--- src/rtl/fmanorm_pipe.sv ---
// rtl/fmanorm_pipe.sv - pipelined leading-zero normalizer with elastic valid/ready handshake
// One register stage per shift level; count, zero flag and tag travel alongside the significand.
module fmanorm_pipe #(
   parameter int WIDTH  = 34,
   parameter int EWIDTH = 7,
   parameter int OFFSET = 12,
   parameter int TAGW   = 4,
   localparam int L     = $clog2(WIDTH),
   localparam int CW    = $clog2(WIDTH + 1)
) (
   input  logic              clk,
   input  logic              reset_n,
   input  logic              flush,
   input  logic              in_valid,
   output logic              in_ready,
   input  logic [WIDTH-1:0]  in_sm,
   input  logic [TAGW-1:0]   in_tag,
   output logic              out_valid,
   input  logic              out_ready,
   output logic [WIDTH-1:0]  out_sm,
   output logic [CW-1:0]     out_count,
   output logic [EWIDTH-1:0] out_adj,
   output logic              out_zero,
   output logic [TAGW-1:0]   out_tag
);

   localparam int AW = (CW > EWIDTH) ? CW : EWIDTH;

   logic [L-1:0]      vld;
   logic [L-1:0]      ld;
   logic [L-1:0]      src_vld;
   logic [WIDTH-1:0]  sm_q    [L];
   logic [CW-1:0]     cnt_q   [L];
   logic [L-1:0]      zero_q;
   logic [TAGW-1:0]   tag_q   [L];
   logic [EWIDTH-1:0] adj_q;

   logic [WIDTH-1:0]  src_sm  [L];
   logic [CW-1:0]     src_cnt [L];
   logic [L-1:0]      src_zero;
   logic [TAGW-1:0]   src_tag [L];
   logic [L-1:0]      hit;
   logic [WIDTH-1:0]  sm_d    [L];
   logic [CW-1:0]     cnt_d   [L];
   logic [AW-1:0]     adj_full;

   // A stage can load when empty or when its occupant moves on this cycle.
   always_comb begin
      ld = '0;
      ld[L-1] = !vld[L-1] || out_ready;
      for (int j = L - 2; j >= 0; j--) begin
         ld[j] = !vld[j] || ld[j+1];
      end
   end

   assign in_ready = ld[0] && !flush;
   assign src_vld  = {vld[L-2:0], in_valid && in_ready};

   always_comb begin
      src_sm[0]   = in_sm;
      src_cnt[0]  = '0;
      src_zero[0] = ~|in_sm;
      src_tag[0]  = in_tag;
      for (int j = 1; j < L; j++) begin
         src_sm[j]   = sm_q[j-1];
         src_cnt[j]  = cnt_q[j-1];
         src_zero[j] = zero_q[j-1];
         src_tag[j]  = tag_q[j-1];
      end
      // Stage j handles shift 2^(L-1-j): largest shift first.
      for (int j = 0; j < L; j++) begin
         hit[j]   = (src_sm[j] >> (WIDTH - (1 << (L - 1 - j)))) == '0;
         sm_d[j]  = hit[j] ? (src_sm[j] << (1 << (L - 1 - j))) : src_sm[j];
         cnt_d[j] = src_cnt[j] | (hit[j] ? CW'(1 << (L - 1 - j)) : CW'(0));
      end
      // All-zero input would otherwise report the saturated greedy count.
      if (src_zero[L-1]) begin
         cnt_d[L-1] = CW'(WIDTH);
      end
      adj_full = AW'(cnt_d[L-1]) - AW'(OFFSET);
   end

   always_ff @(posedge clk or negedge reset_n) begin
      if (!reset_n) begin
         vld <= '0;
      end else if (flush) begin
         vld <= '0;
      end else begin
         for (int j = 0; j < L; j++) begin
            if (ld[j]) vld[j] <= src_vld[j];
         end
      end
   end

   always_ff @(posedge clk or negedge reset_n) begin
      if (!reset_n) begin
         for (int j = 0; j < L; j++) begin
            sm_q[j]  <= '0;
            cnt_q[j] <= '0;
            tag_q[j] <= '0;
         end
         zero_q <= '0;
         adj_q  <= '0;
      end else begin
         for (int j = 0; j < L; j++) begin
            if (ld[j] && src_vld[j]) begin
               sm_q[j]   <= sm_d[j];
               cnt_q[j]  <= cnt_d[j];
               zero_q[j] <= src_zero[j];
               tag_q[j]  <= src_tag[j];
            end
         end
         if (ld[L-1] && src_vld[L-1]) begin
            adj_q <= adj_full[EWIDTH-1:0];
         end
      end
   end

   assign out_valid = vld[L-1];
   assign out_sm    = sm_q[L-1];
   assign out_count = cnt_q[L-1];
   assign out_adj   = adj_q;
   assign out_zero  = zero_q[L-1];
   assign out_tag   = tag_q[L-1];

endmodule

--- config.mk ---
export PLATFORM = asap7
export DESIGN_NAME = fmanorm_pipe
export DESIGN_NICKNAME = d
export VERILOG_FILES = /design/src/rtl/fmanorm_pipe.sv
export SDC_FILE = /design/constraint.sdc
export NUM_CORES = 1
export LEC_CHECK = 0
export ABC_AREA = 1
export CAP_MARGIN = 20
export CORE_ASPECT_RATIO = 1.25
export CORE_MARGIN = 2
export CORE_UTILIZATION = 55
export CORNER = BC
export CTS_CLUSTER_SIZE = 28
export DETAILED_ROUTE_END_ITERATION = 10
export DONT_BUFFER_PORTS = 1
export GPL_TIMING_DRIVEN = 0
export PLACE_DENSITY = 0.83
export SETUP_SLACK_MARGIN = 20.0
export SYNTH_ARGS = -nofsm -noshare
export SYNTH_HDL_FRONTEND = slang
export SYNTH_SLANG_ARGS = --single-unit
--- constraint.sdc ---
# times in ps, capacitances in fF
create_clock -name clk -period 220 [get_ports clk]
set_clock_uncertainty 10 [all_clocks]
set_input_delay 22 -clock clk [delete_from_list [all_inputs] [get_ports clk]]
set_output_delay 22 -clock clk [all_outputs]
set_load 2 [all_outputs]
Yosys cells after proc, flatten, opt, wreduce, memory -nomap -nowiden --
Cells that the tools add are included.
Cells by class: add/sub/neg operators 1, muxes and demuxes 20, bitwise gates (word level) 5, reductions and logical operators 35
Operators by type and width (number):
- 34-bit logical NOT | 6
- 34-bit two-way mux | 6
- 34-bit OR reduction | 1
- 6-bit two-way mux | 3
- 2-bit nonzero test | 6
- 1-bit logical AND | 8
- 1-bit logical NOT | 8
- 1-bit two-way mux | 7
- 6-bit by 4-bit subtractor with 7-bit output, second input constant | 1
- 1-bit logical OR | 6
- 6-bit by 1-bit OR with 6-bit output | 1
- 6-bit by 2-bit OR with 6-bit output | 1
- 6-bit by 3-bit OR with 6-bit output | 1
- 6-bit by 4-bit OR with 6-bit output | 1
- 6-bit by 5-bit OR with 6-bit output | 1
- 5-bit two-way mux | 1
- 4-bit two-way mux | 1
- 3-bit two-way mux | 1
- 2-bit two-way mux | 1
Storage, ports and cells: register bits 283, bits of input ports 43, output and inout port bits 54, word-level logic and storage cells 92

Logic depth before layout (Yosys ltp) --
Gate-level depths: netlist of the first run.
word-level depth 11, gate-level depth with buffers 10

Worst setup path before layout of the first run --
Ideal clock, no wire load.
kind flip-flop to flip-flop, start point register vld[5], end point register sm_q[112] in the netlist's numbering, setup time 15.1 ps, arrival 192.0 ps, required time 194.9 ps, setup slack 2.9 ps, cell stages (with the launch flop) 9, path buffers 1, clock period less this slack 217.1 ps, path through DFFASRHQNx1 -> NOR2x2 -> NAND3x2 -> NOR2x1 -> NOR2x2 -> INVx2 -> BUFx2 -> AO21x1 -> OAI21x1
On the way: word-level cells in the longest chain between the ends 6
Ends and longest elaborated chain:
- start: declaration | line 29 | logic [L-1:0] vld;
- start signal: indexed assignment | line 90 | if (ld[j]) vld[j] <= src_vld[j];
- 1-bit logical NOT | line 50 | ld[L-1] = !vld[L-1] || out_ready;
- 1-bit logical OR | line 50
- 1-bit logical OR (3 in a row) | line 52 | ld[j] = !vld[j] || ld[j+1];
- 1-bit logical AND | line 106 | if (ld[j] && src_vld[j]) begin
- end signal: indexed assignment | line 107 | sm_q[j] <= sm_d[j];
- end: declaration | line 32 | logic [WIDTH-1:0] sm_q [L];
No other way between the ends. A chain may end at the register's enable or synchronous reset.

Final worst setup path of the first run --
start point register vld[3], end point register sm_q[177] in the netlist's numbering
On the way: word-level cells in the longest chain between the ends 8
Ends and longest elaborated chain:
- 1-bit logical NOT (*) | line 52
- 1-bit logical OR (*) (4 in a row) | line 52
- 1-bit logical AND | line 56 | assign in_ready = ld[0] && !flush;
- 1-bit logical AND | line 57 | assign src_vld = {vld[L-2:0], in_valid && in_ready};
- 1-bit logical AND (*) | line 106
Mark *: on every way between the ends. The rest lies on a longest branch, timed or not.

==> results of run 1 <==
## worst min-delay path: stages
cell    delay (ps)
BUFx2           10
BUFx2           11
BUFx2           15
BUFx24          29
## power groups by stage
stage	sequential, mW	combinational (mW)	clock (mW)
2_1_floorplan	2.49	1.46	0
3_3_place_gp	2.54	1.59	0
3_5_place_dp	2.55	1.61	0
4_1_cts	2.51	1.76	1.54
5_1_grt	2.55	1.98	1.60
6_report	2.52	1.89	1.54
## cell families (layout without fill, tap and decap cells)
logic type	count (synthesis)	count (layout)	synth area share, %
AND/OR/NAND/NOR	368	369	17.9
XOR/XNOR	1	1	0.0802
other	1	266	0.0219
buffers and inverters	315	680	8.78
flip-flops	266	266	50.4
AO/OA/AOI/OAI	419	419	22.8
## per-layer routing
metal / vias up / part of all wire, %
M4: 166 / 9.3
M6: 0 / 0
M3: 1078 / 57
M5: 0 / 4.8
M2: 8096 / 29
M1: 5353 / -
M7: - / 0
## sequential cells by signal (all words and copies together), names as in the netlist
name and flops:
sm_q 170, out_sm 34, src_tag 20, cnt_q 15
out_count 6, vld 6, zero_q 6, out_adj 5
out_tag 4
## path summary, 6_finish.rpt
kind                                       start  cells after the start                    end
hold reg to reg            sm_q[173]$_DFFE_PN0P_                      1  sm_q[139]$_DFFE_PN0P_
min in group clk                       in_sm[10]                      7  sm_q[180]$_DFFE_PN0P_
hold / removal                           reset_n                      4  sm_q[120]$_DFFE_PN0P_
setup / recovery              vld[3]$_DFFE_PN0P_                     13  sm_q[177]$_DFFE_PN0P_
setup reg to reg              vld[3]$_DFFE_PN0P_                     13  sm_q[177]$_DFFE_PN0P_
max in group asynchronous                reset_n                      4  sm_q[109]$_DFFE_PN0P_
## cell usage after synthesis
cell	n	area share (%)
DFFASRHQNx1	266	50
INVx1	193	4.2
NAND2x1	155	6.8
AO21x1	137	6.0
BUFx2	117	4.3
NOR2x1	99	4.3
AOI21x1	96	5.6
OAI21x1	66	3.9
OA211x2	62	3.6
NAND3x1	38	3.0
OR2x2	27	1.2
AND2x2	23	1.0
OA21x2	21	1.1
OAI22x1	16	1.2
AND3x1	14	0.61
AOI22x1	12	0.88
AND4x1	5	0.26
AO221x1	4	0.29
AO22x1	4	0.26
BUFx6f	3	0.22
NOR2x2	3	0.22
BUFx3	1	0.044
INVx2	1	0.029
NAND2x2	1	0.073
NAND3x2	1	0.15
NOR3x1	1	0.080
NOR3x2	1	0.15
OA22x2	1	0.073
TIEHIx1	1	0.022
XNOR2x2	1	0.080
## cell type report
| cell class | instances | area, um2 | area share [%] |
|---|---|---|---|
| clock buffers | 48 | 7.65 | 2.94 |
| flip-flops and latches | 266 | 101 | 38.8 |
| repair inverters | 2 | 0.175 | 0.0673 |
| clock inverters | 4 | 0.306 | 0.118 |
| well taps | 156 | 4.55 | 1.75 |
| repair buffers | 311 | 27.6 | 10.6 |
| tie cells | 266 | 11.6 | 4.47 |
| inverters | 194 | 8.78 | 3.37 |
| plain buffers | 121 | 13.4 | 5.16 |
| multi-input cells | 789 | 85.2 | 32.8 |
## repair_timing
action | CTS | global route
hold buffers | 244 | 6
pin swaps | 12 | 69
setup buffers | 17 | 27
endpoints found under the hold margin | 329 | 44
gates cloned | 8 | 11
setup endpoints to repair | 190 | 245
resized for setup | 110 | 138
## per-stage QoR
| stage | std cells | power (mW) | hold WS, ps |
|---|---|---|---|
| 4_1_cts | 2112 | 5.81 | -62.9 |
| 3_5_place_dp | 1791 | 4.16 | 7.12 |
| 3_3_place_gp | 1791 | 4.12 | 7.04 |
| 6_report | 2157 | 5.96 | -17.6 |
| 2_1_floorplan | 1635 | 3.95 | -4.90 |
| 5_1_grt | 2157 | 6.13 | -17.8 |
==> flow_summary.json, run 1 <==
{
  "grt.m2_usage_pct": 19.0,
  "drt_first_pass_iters": 4,
  "grt_busiest_layer": "M3",
  "crit_top_cell": "BUFx6f",
  "required_ps": 270,
  "die_w_um": 21.1,
  "stdcell_area_um2": 260,
  "final_util_pct": 72.8,
  "grt_max_degree": 267,
  "max_freq_ghz": 3.88,
  "grt_overflow_total": 0,
  "synth_seq_cells": 266,
  "post-route-drc-count": 0,
  "peakVddDrop_mv": 6.92,
  "m3WireLength_mm": 2.68,
  "area_growth_pct": 30.1,
  "hold_viol": 39,
  "route.m4.wl_um": 439,
  "vias": 14693,
  "grt_pass1_vias": 13442,
  "worst_setup_path_start_kind": "flip-flop",
  "crit_path_cell_trace": "INVx2, NAND3x2, NOR3x2, AOI21x1, BUFx6f, BUFx6f, BUFx6f, BUFx6f, NAND2x2, BUFx6f, BUFx12f, NAND2x2, NAND2x1",
  "p_switching_mw": 2.05,
  "coreArea_um2": 357,
  "port_buffers": 0,
  "cts.htree.levels": 1,
  "drt_iter0_markers": 326,
  "globalplace.congestion": 0.626,
  "mostFrequentLayoutCell": "BUFx2",
  "wirelength_mm": 4.71,
  "p_leak_nw": 141,
  "fillCellCount": 1425,
  "wl_per_cell_um": 2.19,
  "combPwrFrac_pct": 31.8,
  "fin_crit_sh_pct": 117,
  "die-area_um2": 533,
  "critPathArrivalTime_ps": 308,
  "viasPerCell": 6.81,
  "p_int_mw": 3.91,
  "critPathKind": "flip-flop to flip-flop",
  "grt_pass1_wl_mm": 6.96,
  "syn_inst": 1370,
  "ys_warn_count": 1,
  "status": "finished, violations left",
  "cts.sink_count": 266,
  "start_util_pct": 56.0,
  "final_max_slew_viol_count": 30,
  "postPlaceCellArea_um2": 217,
  "insertion_delay_ps": 78,
  "clockRootBuffer": "BUFx4",
  "cp-end-kind": "flip-flop",
  "clockBufferDepth": 3,
  "cts_buffers": 29,
  "drt-m2-wl_mm": 1.36,
  "place_ws_ps": -13.3,
  "critPathBufInv": 7,
  "post-route-min-period_ps": 258,
  "dp.final_hpwl_mm": 2.91,
  "tightest_slew_ps": 349,
  "grt_use_m3_pct": 23.3,
  "diodes": 0,
  "dieHeight_um": 25.3,
  "pin_count": 97,
  "slew_headroom_pct": -9.20,
  "rows": 78,
  "rsz0062_at_grt": "yes",
  "cp_max_fo": 6,
  "slowest_stage": "DFFASRHQNx1",
  "setup_ws_ps": -37.7,
  "final_cell_mix": "331 x BUFx2, 266 x DFFASRHQNx1, 266 x TIEHIx1",
  "grt.total_usage_pct": 9.99,
  "syn_avg_cell_area_um2": 0.146,
  "ant_nets": 0,
  "tns_ps": -2082,
  "whs_ps": -17.6,
  "switching_share_pct": 34.3,
  "fin_nets": 2023,
  "seq_power_share_pct": 42.3,
  "ff2ff_setup_slack_ps": -38,
  "cts_tree": "done",
  "seq_area_frac_synth_pct": 50.4,
  "maxCapViolations": 0,
  "syn-cell-area_um2": 200,
  "setup_violations": 136,
  "synth_cell_types": 30,
  "hp-class": "input port to asynchronous set/reset pin",
  "cts.clk_slew.worst_paths_ps": 13,
  "power_density_mw_per_mm2": 22900,
  "groute.layer.m4.usage_pct": 2.23,
  "violations": "negative hold slack, max-slew violations, negative setup slack",
  "clkPwrFrac_pct": 25.9,
  "layout-drive-gt1-share_pct": 34.9,
  "critical_path.max_stage_delay_ps": 52,
  "path_delay_family": "buffers and inverters"
}
No activity file was read; power rests on OpenSTA's default activity.
==> run 2, diff against run 1 <==
--- a/config.mk
+++ b/config.mk
@@ -8,14 +8,14 @@
 export ABC_AREA = 1
 export CAP_MARGIN = 20
 export CORE_ASPECT_RATIO = 1.25
-export CORE_MARGIN = 2
-export CORE_UTILIZATION = 55
+export CORE_MARGIN = 0.75
+export CORE_UTILIZATION = 50
 export CORNER = BC
 export CTS_CLUSTER_SIZE = 28
 export DETAILED_ROUTE_END_ITERATION = 10
 export DONT_BUFFER_PORTS = 1
 export GPL_TIMING_DRIVEN = 0
-export PLACE_DENSITY = 0.83
+export PLACE_DENSITY = 0.77
 export SETUP_SLACK_MARGIN = 20.0
 export SYNTH_ARGS = -nofsm -noshare
 export SYNTH_HDL_FRONTEND = slang
==> run 2 against run 1 <==
  * The flow finishes with violations (negative hold slack, negative setup slack)
  * Clock power shrank 22%
  * Worst hold slack gained 16 ps
  * Via count is 8.4% lower
  * Cell count decreased by 3.7%
  * Combinational power is essentially flat
  * Fmax is 6.1% higher
  * Sequential share of layout area increased by 1.1 points
  * Total power down 6.5%
  * Routed wire length shrank 12%
  * Utilization is 8.8 points lower
  * Count of clock-buffer cells in the layout decreased by 30
  * Cell area down 2.6%
  * Largest cell class unchanged
==> flow_summary.json, run 2 (same netlist as run 1, synthesis figures left out) <==
{
  "switching_share_pct": 35.7,
  "crit_end": "sm_q[192]$_DFFE_PN0P_",
  "critPathLaunch": "vld[3]$_DFFE_PN0P_",
  "globalplace.congestion": 0.618,
  "setup_ws_ps": -22.8,
  "power_density_mw_per_mm2": 22000,
  "cts.htree.levels": 1,
  "rsz0062_at_grt": "yes",
  "fin_crit_sh_pct": 110,
  "tightest_slew_ps": 234,
  "post-route-drc-count": 0,
  "pin_count": 97,
  "clockBufferDepth": 3,
  "required_ps": 259,
  "rows": 82,
  "wirelength_mm": 4.17,
  "fin_nets": 1951,
  "largest_reg_flops": 170,
  "r2r_end": "sm_q[192]$_DFFE_PN0P_",
  "p_switching_mw": 1.99,
  "place_ws_ps": -10.8,
  "cp-end-kind": "flip-flop",
  "ant_nets": 0,
  "slew_headroom_pct": 26.8,
  "rr_worst_depth": 12,
  "coreArea_um2": 396,
  "peakVddDrop_mv": 8.20,
  "finalNonFillerCells": 2078,
  "route.m4.wl_um": 254,
  "m3WireLength_mm": 2.49,
  "drt-m2-wl_mm": 1.28,
  "viasPerCell": 6.48,
  "ff2ff_setup_slack_ps": -23,
  "cts_tree": "done",
  "wl_per_cell_um": 2.01,
  "hp-class": "input port to asynchronous set/reset pin",
  "grt_pass1_wl_mm": 6.39,
  "combPwrFrac_pct": 33.4,
  "clockRootBuffer": "BUFx8",
  "grt_overflow_total": 0,
  "maxCapViolations": 0,
  "violations": "negative hold slack, negative setup slack",
  "status": "finished, violations left",
  "cts.clk_slew.worst_paths_ps": 22,
  "drt_iter0_markers": 266,
  "setup_violations": 163,
  "largest_register": "sm_q",
  "die_w_um": 19.4,
  "dieHeight_um": 23.9,
  "p_leak_nw": 135,
  "whs_ps": -1.70,
  "cts_buffers": 14,
  "clkPwrFrac_pct": 21.6,
  "final_cell_mix": "282 x BUFx2, 266 x DFFASRHQNx1, 266 x TIEHIx1",
  "dp.cells": 1799,
  "worst_setup_path_start_kind": "flip-flop",
  "port_buffers": 0,
  "start_util_pct": 50.5,
  "stdcell_area_um2": 253,
  "diodes": 0,
  "cp_max_fo": 8,
  "grt_max_degree": 267,
  "post-route-min-period_ps": 243,
  "seq_power_share_pct": 45.1,
  "layout-drive-gt1-share_pct": 31.9,
  "grt.total_usage_pct": 10.6,
  "vias": 13462,
  "grt_pass1_vias": 12720,
  "p_int_mw": 3.58,
  "cts.sink_count": 266,
  "critPathKind": "flip-flop to flip-flop",
  "insertion_delay_ps": 65,
  "critPathArrivalTime_ps": 282,
  "die-area_um2": 462,
  "mostFrequentLayoutCell": "BUFx2",
  "dp.final_hpwl_mm": 2.80,
  "area_growth_pct": 26.6,
  "hold_viol": 4,
  "max_freq_ghz": 4.12,
  "final_max_slew_viol_count": 0,
  "drt_first_pass_iters": 4,
  "postPlaceCellArea_um2": 217,
  "regToRegStartpoint": "vld[3]$_DFFE_PN0P_",
  "fillCellCount": 1807,
  "total_power_mw": 5.57
}
run 2: changes by cell type in the layout (fill, tap and decap cells not counted), moves of 4 or more:
cell / delta
NAND2x2: +4
BUFx2: -49
BUFx16f: +12
BUFx3: -13
BUFx8: -28
NAND2x1: -4
BUFx12: -5
run 2: per-stage QoR:
step                hold WS [ps]  utilization, %  setup TNS [ps]
floorplan                  -4.90               -               0
global placement            6.93            54.9            -275
detailed placement          6.97            54.9            -354
CTS                        -50.3            61.8            -349
global route               0.347            64.0           -2369
finish                     -1.70            64.0           -1438
run 2: how the worst min path moves through the flow:
stage | startpoint | endpoint | slack, ps | cells after the start
after floorplan | reset_n | cnt_q[10]$_DFFE_PN0P_ | -5 | 0
after global placement | flush | vld[3]$_DFFE_PN0P_ | 7 | 1
after detailed placement | flush | vld[3]$_DFFE_PN0P_ | 7 | 1
after CTS | reset_n | sm_q[150]$_DFFE_PN0P_ | -50 | 0
after global routing | reset_n | sm_q[128]$_DFFE_PN0P_ | 0.3 | 5
final | reset_n | src_tag[4]$_DFFE_PN0P_ | -2 | 5
run 2: area by class of cell:
type / instances / area (um2) / area share (%)
clock buffers: 18 / 4.59 / 1.81
well taps: 164 / 4.78 / 1.89
clock inverters: 4 / 0.335 / 0.132
tie cells: 266 / 11.6 / 4.60
repair inverters: 1 / 0.102 / 0.0403
inverters: 194 / 8.75 / 3.46
repair buffers: 255 / 23.9 / 9.43
plain buffers: 121 / 12.8 / 5.07
multi-input cells: 789 / 85.5 / 33.7
flip-flops and latches: 266 / 101 / 39.8
run 2: power groups by stage:
stage          combinational [mW]  clock, mW  sequential (mW)
2_1_floorplan                1.46          0             2.49
3_3_place_gp                 1.58          0             2.54
3_5_place_dp                 1.60          0             2.55
4_1_cts                      1.75       1.20             2.52
5_1_grt                      1.94       1.26             2.54
6_report                     1.86       1.20             2.51
run 2: critical path: stages (launching register included):
cell and delay (ps):
DFFASRHQNx1 48, INVx1 19, NAND3x2 13, NOR3x2 11
AOI21x1 11, BUFx6f 16, BUFx6f 13, BUFx12f 13
NAND2x2 10, BUFx6f 20, BUFx12f 17, NAND2x2 7
NAND2x1 10
run 2: repair_timing:
item,4_1_cts,5_1_grt
setup endpoints to repair,194,242
hold buffers,195,7
pin swaps,17,63
hold endpoints to repair,314,125
setup buffers,20,15
resized for setup,140,94
gates cloned,8,11
run 2: routing by layer:
layer	GRT usage [%]	share of wire (%)
M2	20.2	31
M3	26.2	60
M4	1.61	6.1
M5	3.12	3.3
M6	0	0
M7	0	0
==> run 3, diff against run 2 <==
--- a/config.mk
+++ b/config.mk
@@ -6,6 +6,7 @@
 export NUM_CORES = 1
 export LEC_CHECK = 0
 export ABC_AREA = 1
+export ABC_CLOCK_PERIOD_IN_PS = 220
 export CAP_MARGIN = 20
 export CORE_ASPECT_RATIO = 1.25
 export CORE_MARGIN = 0.75
@@ -15,7 +16,7 @@
 export DETAILED_ROUTE_END_ITERATION = 10
 export DONT_BUFFER_PORTS = 1
 export GPL_TIMING_DRIVEN = 0
-export PLACE_DENSITY = 0.77
+export PLACE_DENSITY = 0.7
 export SETUP_SLACK_MARGIN = 20.0
 export SYNTH_ARGS = -nofsm -noshare
 export SYNTH_HDL_FRONTEND = slang
==> run 3 against run 2 <==
  * The run ends with negative setup slack unresolved
  * First-iteration DRC count grew 29%
  * Utilization fell by 1.4 points
  * Worst hold slack improved by 2.1 ps
  * Setup slack better by 2.5 ps
  * Cell count is 0.82% lower
  * Clock power up 10%
  * Fmax up 1.1%
  * Combinational power down 3%
  * Global-route usage about the same
  * Non-clock buffer count shrank 18
==> flow_summary.json, run 3 (same netlist as run 1, synthesis figures left out) <==
{
  "insertion_delay_ps": 64,
  "rsz0062_at_grt": "yes",
  "required_ps": 257,
  "coreArea_um2": 396,
  "fin_crit_sh_pct": 109,
  "r2r_end": "sm_q[180]$_DFFE_PN0P_",
  "die_w_um": 19.4,
  "critPathArrivalTime_ps": 277,
  "viasPerCell": 6.38,
  "grt_overflow_total": 0,
  "final_max_slew_viol_count": 0,
  "critPathLaunch": "vld[5]$_DFFE_PN0P_",
  "maxCapViolations": 0,
  "critPathKind": "flip-flop to flip-flop",
  "p_leak_nw": 125,
  "stdcell_area_um2": 248,
  "grt_pass1_vias": 12540,
  "max_freq_ghz": 4.16,
  "slowest_stage": "DFFASRHQNx1",
  "tns_ps": -817,
  "area_growth_pct": 23.9,
  "crit_end": "sm_q[180]$_DFFE_PN0P_",
  "clockBufferDepth": 3,
  "rr_worst_depth": 12,
  "switching_share_pct": 34.6,
  "wl_per_cell_um": 1.94,
  "combPwrFrac_pct": 32.1,
  "crit_path_cell_trace": "NOR2x2, NAND3x2, NOR3x2, AOI21x1, BUFx6f, BUFx6f, BUFx12f, NAND2x2, BUFx6f, BUFx12f, NAND2x1, NAND2x1",
  "critical_path.max_stage_delay_ps": 51,
  "drt_iter0_markers": 344,
  "fillCellCount": 1987,
  "tightest_slew_ps": 295,
  "regToRegStartpoint": "vld[5]$_DFFE_PN0P_",
  "dieHeight_um": 23.9,
  "grt_pass1_wl_mm": 6.36,
  "seq_power_share_pct": 44.5,
  "final_util_pct": 62.6,
  "cts_tree": "done",
  "ant_nets": 0,
  "globalplace.congestion": 0.610,
  "final_cell_mix": "285 x BUFx2, 266 x DFFASRHQNx1, 266 x TIEHIx1",
  "layout-drive-gt1-share_pct": 30.3,
  "cts.sink_count": 266,
  "start_util_pct": 50.5,
  "p_int_mw": 3.68,
  "grt.total_usage_pct": 10.6,
  "cts.htree.levels": 1,
  "cp_max_fo": 7,
  "port_buffers": 0,
  "power_density_mw_per_mm2": 22800,
  "grt_max_degree": 267,
  "largest_reg_flops": 170,
  "clkPwrFrac_pct": 23.4,
  "drt_first_pass_iters": 4,
  "postPlaceCellArea_um2": 217,
  "setup_ws_ps": -20.3,
  "rows": 82,
  "post-route-drc-count": 0,
  "setup_violations": 86,
  "peakVddDrop_mv": 8.64,
  "largest_register": "sm_q",
  "violations": "negative setup slack",
  "wirelength_mm": 3.99,
  "worst_setup_path_start_kind": "flip-flop",
  "diodes": 0,
  "ff2ff_setup_slack_ps": -20,
  "whs_ps": 0.436,
  "die-area_um2": 462,
  "vias": 13153,
  "cts_buffers": 15,
  "dp.final_hpwl_mm": 2.84,
  "cp-end-kind": "flip-flop",
  "clockRootBuffer": "BUFx8",
  "hp-class": "input port to asynchronous set/reset pin",
  "post-route-min-period_ps": 240,
  "status": "finished, violations left",
  "slew_headroom_pct": 7.74,
  "cts.clk_slew.worst_paths_ps": 16,
  "crit_top_cell": "BUFx6f",
  "hold_viol": 0,
  "fin_nets": 1933,
  "p_switching_mw": 1.95,
  "total_power_mw": 5.64,
  "mostFrequentLayoutCell": "BUFx2",
  "pin_count": 97
}
-- run 3: final cells by class --
type,instances,area (um2),share of cell area [%]
tap,164,4.78,1.93
timing repair buffer,237,19.8,7.99
sequential,266,101,40.7
buffer,121,11.6,4.70
multi-input combinational,789,84.4,34.1
clock inverter,2,0.408,0.165
tie,266,11.6,4.70
clock buffer,22,5.57,2.25
inverter,194,8.70,3.51
-- run 3: worst max-delay path, delay by kind of cell (launching register included) --
| kind | cells | cell delay, ps |
|---|---|---|
| flip-flops | 1 | 51 |
| AND/OR/NAND/NOR | 6 | 63 |
| AO/OA/AOI/OAI | 1 | 10 |
| buffers and inverters | 5 | 79 |
-- run 3: per-layer routing --
layer | track usage, % | routed length [um] | vias up
M7 | 0 | 0 | -
M5 | 2.31 | 108 | 0
M1 | - | - | 5157
M6 | 0 | 0 | 0
M3 | 26.6 | 2360 | 561
M4 | 1.53 | 232 | 75
M2 | 20.4 | 1280 | 7360
-- run 3: stage by stage --
stage / instances / setup WS, ps
floorplan: 1635 / 8.87
global placement: 1799 / -14.4
detailed placement: 1799 / -15.0
CTS: 2046 / -18.6
global route: 2061 / -26.7
finish: 2061 / -20.3
-- run 3: power by group through the flow --
stage	logic, mW	clock network (mW)	registers, mW
2_1_floorplan	1.46	0	2.49
3_3_place_gp	1.59	0	2.54
3_5_place_dp	1.60	0	2.55
4_1_cts	1.73	1.33	2.51
5_1_grt	1.90	1.38	2.54
6_report	1.81	1.32	2.51
-- run 3: worst min-delay path by stage --
| stage | end | cells past startpoint |
|---|---|---|
| floorplan | cnt_q[10]$_DFFE_PN0P_ | 0 |
| global placement | vld[3]$_DFFE_PN0P_ | 1 |
| detailed placement | vld[3]$_DFFE_PN0P_ | 1 |
| CTS | sm_q[179]$_DFFE_PN0P_ | 0 |
| global route | sm_q[185]$_DFFE_PN0P_ | 6 |
| finish | sm_q[115]$_DFFE_PN0P_ | 5 |
-- run 3: timing repair --
item | 4_1_cts | 5_1_grt
setup buffers | 14 | 7
setup endpoints to repair | 222 | 243
endpoints found under the hold margin | 314 | 95
pin swaps | 8 | 14
hold buffers | 201 | 6
gates resized for setup | 95 | 56
cloned | 8 | 1
